## src/rtl/polaris_ifetch_rom_bridge.sv

```systemverilog
// Instruction-fetch slave for the PolarisCPU I port. Requests are served from a
// 16-bit boot ROM one halfword at a time, with a programmable number of wait
// states per halfword. Two halfwords are assembled into each 32-bit word.
// Requests that miss the window, are misaligned, or use an unsupported size
// are still acknowledged, with zero data and ierr_o set, so a fetch can never
// stall the CPU.
module polaris_ifetch_rom_bridge #(
  parameter logic [63:0] BASE   = 64'hFFFF_FFFF_FFFF_FE00,
  parameter int          ROM_AW = 8,
  parameter int          WAIT   = 1
) (
  input  logic              clk_i,
  input  logic              reset_i,
  input  logic [63:0]       iadr_i,
  input  logic [1:0]        isiz_i,
  output logic              iack_o,
  output logic [31:0]       idat_o,
  output logic              ierr_o,
  output logic              rom_cs_o,
  output logic [ROM_AW-1:0] rom_adr_o,
  input  logic [15:0]       rom_dat_i
);

  localparam logic [3:0] WAIT_C = 4'(WAIT);

  typedef enum logic [1:0] {
    ST_IDLE = 2'b00,
    ST_RDLO = 2'b01,
    ST_RDHI = 2'b10,
    ST_ACK  = 2'b11
  } state_e;

  state_e            state_q, state_d;
  logic [3:0]        cnt_q, cnt_d;
  logic [15:0]       lo_q, lo_d;
  logic              word_q, word_d;
  logic              bad_q, bad_d;
  logic              iack_q, iack_d;
  logic [31:0]       idat_q, idat_d;
  logic              ierr_q, ierr_d;
  logic              cs_q, cs_d;
  logic [ROM_AW-1:0] adr_q, adr_d;

  logic              hit_s;
  logic              bad_req_s;

  // Classify the request presented on the bus; only consulted in IDLE.
  always_comb begin
    hit_s     = (iadr_i[63:ROM_AW+1] == BASE[63:ROM_AW+1]);
    bad_req_s = 1'b0;
    if (!hit_s) begin
      bad_req_s = 1'b1;
    end else begin
      case (isiz_i)
        2'b01:   bad_req_s = iadr_i[0];
        2'b10:   bad_req_s = (iadr_i[1:0] != 2'b00);
        2'b11:   bad_req_s = 1'b1;
        default: bad_req_s = 1'b0;
      endcase
    end
  end

  // Next-state and registered-output decode. A rejected request spends one
  // cycle in RDLO with the chip select off, so an error ack arrives in the same
  // cycle as a zero-wait halfword ack.
  always_comb begin
    state_d = state_q;
    cnt_d   = cnt_q;
    lo_d    = lo_q;
    word_d  = word_q;
    bad_d   = bad_q;
    iack_d  = 1'b0;
    idat_d  = idat_q;
    ierr_d  = ierr_q;
    cs_d    = cs_q;
    adr_d   = adr_q;
    case (state_q)
      ST_IDLE: begin
        if (isiz_i != 2'b00) begin
          word_d  = (isiz_i == 2'b10);
          state_d = ST_RDLO;
          if (bad_req_s) begin
            bad_d = 1'b1;
            cnt_d = 4'd0;
            cs_d  = 1'b0;
          end else begin
            bad_d = 1'b0;
            cnt_d = WAIT_C;
            cs_d  = 1'b1;
            adr_d = iadr_i[ROM_AW:1];
          end
        end else begin
          state_d = ST_IDLE;
        end
      end
      ST_RDLO: begin
        if (cnt_q != 4'd0) begin
          cnt_d = cnt_q - 4'd1;
        end else if (bad_q) begin
          idat_d  = 32'h0000_0000;
          ierr_d  = 1'b1;
          iack_d  = 1'b1;
          state_d = ST_ACK;
        end else begin
          lo_d = rom_dat_i;
          if (word_q) begin
            // Word addresses are 4-byte aligned, so the low index is even
            // and index+1 never wraps.
            adr_d   = adr_q + ROM_AW'(1);
            cnt_d   = WAIT_C;
            state_d = ST_RDHI;
          end else begin
            idat_d  = {16'h0000, rom_dat_i};
            ierr_d  = 1'b0;
            cs_d    = 1'b0;
            iack_d  = 1'b1;
            state_d = ST_ACK;
          end
        end
      end
      ST_RDHI: begin
        if (cnt_q != 4'd0) begin
          cnt_d = cnt_q - 4'd1;
        end else begin
          idat_d  = {rom_dat_i, lo_q};
          ierr_d  = 1'b0;
          cs_d    = 1'b0;
          iack_d  = 1'b1;
          state_d = ST_ACK;
        end
      end
      ST_ACK: begin
        state_d = ST_IDLE;
      end
      default: begin
        state_d = ST_IDLE;
        cs_d    = 1'b0;
      end
    endcase
  end

  // State and output registers; reset aborts any transaction without an ack.
  always_ff @(posedge clk_i or negedge reset_i) begin
    if (!reset_i) begin
      state_q <= ST_IDLE;
      cnt_q   <= 4'd0;
      lo_q    <= 16'h0000;
      word_q  <= 1'b0;
      bad_q   <= 1'b0;
      iack_q  <= 1'b0;
      idat_q  <= 32'h0000_0000;
      ierr_q  <= 1'b0;
      cs_q    <= 1'b0;
      adr_q   <= '0;
    end else begin
      state_q <= state_d;
      cnt_q   <= cnt_d;
      lo_q    <= lo_d;
      word_q  <= word_d;
      bad_q   <= bad_d;
      iack_q  <= iack_d;
      idat_q  <= idat_d;
      ierr_q  <= ierr_d;
      cs_q    <= cs_d;
      adr_q   <= adr_d;
    end
  end

  assign iack_o    = iack_q;
  assign idat_o    = idat_q;
  assign ierr_o    = ierr_q;
  assign rom_cs_o  = cs_q;
  assign rom_adr_o = adr_q;

endmodule

```

## config.mk

```make
export PLATFORM = asap7
export DESIGN_NAME = polaris_ifetch_rom_bridge
export DESIGN_NICKNAME = d
export VERILOG_FILES = /design/src/rtl/polaris_ifetch_rom_bridge.sv
export SDC_FILE = /design/constraint.sdc
export NUM_CORES = 1
export LEC_CHECK = 0
export BUFFER_PORTS_ARGS = -buffer_cell BUFx2_ASAP7_75t_R
export CORE_MARGIN = 1.2
export CORE_UTILIZATION = 57
export CORNER = BC
export DETAILED_ROUTE_END_ITERATION = 16
export GPL_ROUTABILITY_DRIVEN = 0
export GPL_TIMING_DRIVEN = 1
export PLACE_DENSITY = 0.87
export SLEW_MARGIN = 20
export SYNTH_ARGS = -nofsm -noshare
export SYNTH_HDL_FRONTEND = slang
export SYNTH_SLANG_ARGS = --single-unit
```

## constraint.sdc

```tcl
# times in ps, capacitances in fF
create_clock -name clk_i -period 414 [get_ports clk_i]
set_input_delay 82.8 -clock clk_i [delete_from_list [all_inputs] [get_ports clk_i]]
set_output_delay 82.8 -clock clk_i [all_outputs]
set_load 2 [all_outputs]
```

==> impl_metrics.toml <==
[status]
status = "finished clean"

[yosys]
synth_flop_cell = "DFFASRHQNx1"
yosysMostFrequentCell = "AO21x1"
yosysSeqAreaShare = 0.466
yosys-top-cells-area = "DFFASRHQNx1 47%, AO21x1 12%, OA21x2 4.7%"
netlist_area_um2 = 54.5
synth_top_area_share = 0.466
synth_top_cell_by_area = "DFFASRHQNx1"
ys_ff_latch = 67
synth_common_cells = "72 x AO21x1, 67 x DFFASRHQNx1, 55 x INVx1"
ys.warnings.count = 1
postSynth.asyncResetShare = 1.00
ys_types = 32
synthCells = 402
syn_avg_cell_area_um2 = 0.136

[drt]
wl_per_cell_um = 1.83
via_per_inst = 6.87
drc = 0
dr.pass1.iters = 4
drt-total-wl_um = 1210
drt_iter0_markers = 121
num_vias = 4546
drt.antenna.violating_nets = 0

[cts]
clockBufferDepth = 2
clockRootBuffer = "BUFx2"
numCtsBuffers = 9
h-tree-depth = 3
hold_buffers = 0
cts.clk_slew.worst_paths_ps = 27
tritoncts = "built"
post_cts_resized = 0
cts_setup_buffers = 0
cts_sinks = 67
insertion_delay_ps = 47

[place]
dp_hpwl_um = 928
portBuffers = 126
dp.cells = 646

[final_layout]
ff_latch_area_um2 = 25.4
nets = 671
drive_gt1_frac = 0.326
insertedDiodeCount = 0
fin_cells = 662
multiInputGateArea_um2 = 24.8
fillerInstances = 509
syn2layout_area_growth_pct = 25.6

[global_routing]
grt_first_pass_wirelength_um = 1980
gr-max-usage-layer = "M2"
grt_max_degree = 68
track_usage = 0.100
gr-total-overflow = 0
m3_usage = 0.195
m2_usage = 0.217
grt_pass1_vias = 4403
grtUsagem4 = 0.0487

[sta]
finalCriticalPeriod_ps = 310
fin_crit_sh = 0.748
max_slew_margin = 0.302
rsz0062_at_grt = "no"
skew_ps = 4.73
hold_viol = 0
slew_violations = 0
setup_viol = 0
clock.fmax_mhz = 3230
setup_tns_ps = 0
worstMarginPinSlew_ps = 223

[critical_path]
worstSetupEndpointType = "flop"
start_kind = "flop"
arrival_ps = 346
worstPathRequired_ps = 450
critPathMaxFanout = 34
crit_type = "reg2reg"

[run]
cap_violations = 0

[power]
p_leak_nw = 33.0
ir_drop_uv = 6010
finalPower_w = 0.00128
power_density_mw_per_mm2 = 18700

[floorplanning]
row_count = 35
die_area_um2 = 148
die_w_um = 12.2
dieHeight_um = 12.2
start_util = 0.593
io_pins = 127
core_area_um2 = 91.9

[worst_hold_path]
worst_hold_path_type = "reg2reg"
kinds of logic after synthesis:
group | share of synthesized area
other | 0.000802
and+or+nand+nor | 0.237
AOI/OAI and AO/OA | 0.218
DFF | 0.466
buffers and inverters | 0.0784
registers in the layout, summed over array words and instances (netlist names):
name       count
state_q        2
lo_q          16
rom_cs_o       1
cnt_q          4
idat_o        32
iack_o         1
ierr_o         1
rom_adr_o      8
bad_q          1
word_q         1
path summary, 6_finish.rpt:
path | start | endpoint | slack (ps) | cells after the start
setup / recovery | cnt_q[1]$_DFFE_PN0P_ | cnt_q[2]$_DFFE_PN0P_ | 104 | 8
hold / removal | cnt_q[1]$_DFFE_PN0P_ | cnt_q[1]$_DFFE_PN0P_ | 45 | 1
setup reg to reg | cnt_q[1]$_DFFE_PN0P_ | cnt_q[2]$_DFFE_PN0P_ | 104 | 8
hold reg to reg | cnt_q[1]$_DFFE_PN0P_ | cnt_q[1]$_DFFE_PN0P_ | 45 | 1
max in group asynchronous | reset_i | ierr_o$_DFFE_PN0P_ | 292 | 1
min in group asynchronous | reset_i | idat_o[7]$_DFFE_PN0P_ | 74 | 1
where the power goes:
| group | internal, W | switching (W) | total, W |
|---|---|---|---|
| logic | 0.000331 | 0.000349 | 0.000680 |
| clock network | 0.0000511 | 0.0000956 | 0.000147 |
| registers | 0.000383 | 0.0000740 | 0.000457 |
| total | 0.000765 | 0.000519 | 0.00128 |
through the flow:
stage                      util  worst slack, ps  instance area, um2  hold WS, ps
after floorplan               -              182                57.4         41.3
after global placement    0.731              114                67.1         42.8
after detailed placement  0.731              110                67.1         43.1
after CTS                 0.746              108                68.5         43.8
after global routing      0.746             92.9                68.5         43.4
final                     0.746              104                68.5         44.5
cells in the final DEF, fill, tap and decap left out, drive strengths merged:
cell       netlist  routed
INV             57      62
OAI22            1       1
OR3              9       9
AO21            72      72
TIEHI            1      67
AND3            28      28
NOR2            23      23
OA211            2       2
AOI21            5       5
AO32             5       5
AND2             7       7
AO22             7       7
BUF             21     140
DFFASRHQN       67      67
AND5            14      14
OR2              4       4
OAI21            3       3
NAND2           22      22
OR5              1       1
AOI22            1       1
AND4            23      23
OR4              4       4
OA21            25      25
worst max-delay path, stage by stage (launching register included):
cell,delay [ps]
DFFASRHQNx1,55
AND3x1,29
AND2x2,52
OAI21x1,17
BUFx3,35
INVx2,43
OR2x2,27
AO21x1,11
AO32x1,17
layer usage:
| layer | up-vias | routed length [um] |
|---|---|---|
| M1 | 1711 | - |
| M7 | - | 0 |
| M2 | 2393 | 399 |
| M4 | 61 | 186 |
| M3 | 381 | 567 |
| M6 | 0 | 0 |
| M5 | 0 | 56 |
cell type report:
type	instances	share of cell area
clock buffers	11	0.0132
well taps	70	0.0298
tie cells	67	0.0428
repair buffers	129	0.138
flip-flops and latches	67	0.371
multi-input cells	256	0.362
inverters	57	0.0368
clock inverters	5	0.00639
No activity file was read; power rests on OpenSTA's default activity.
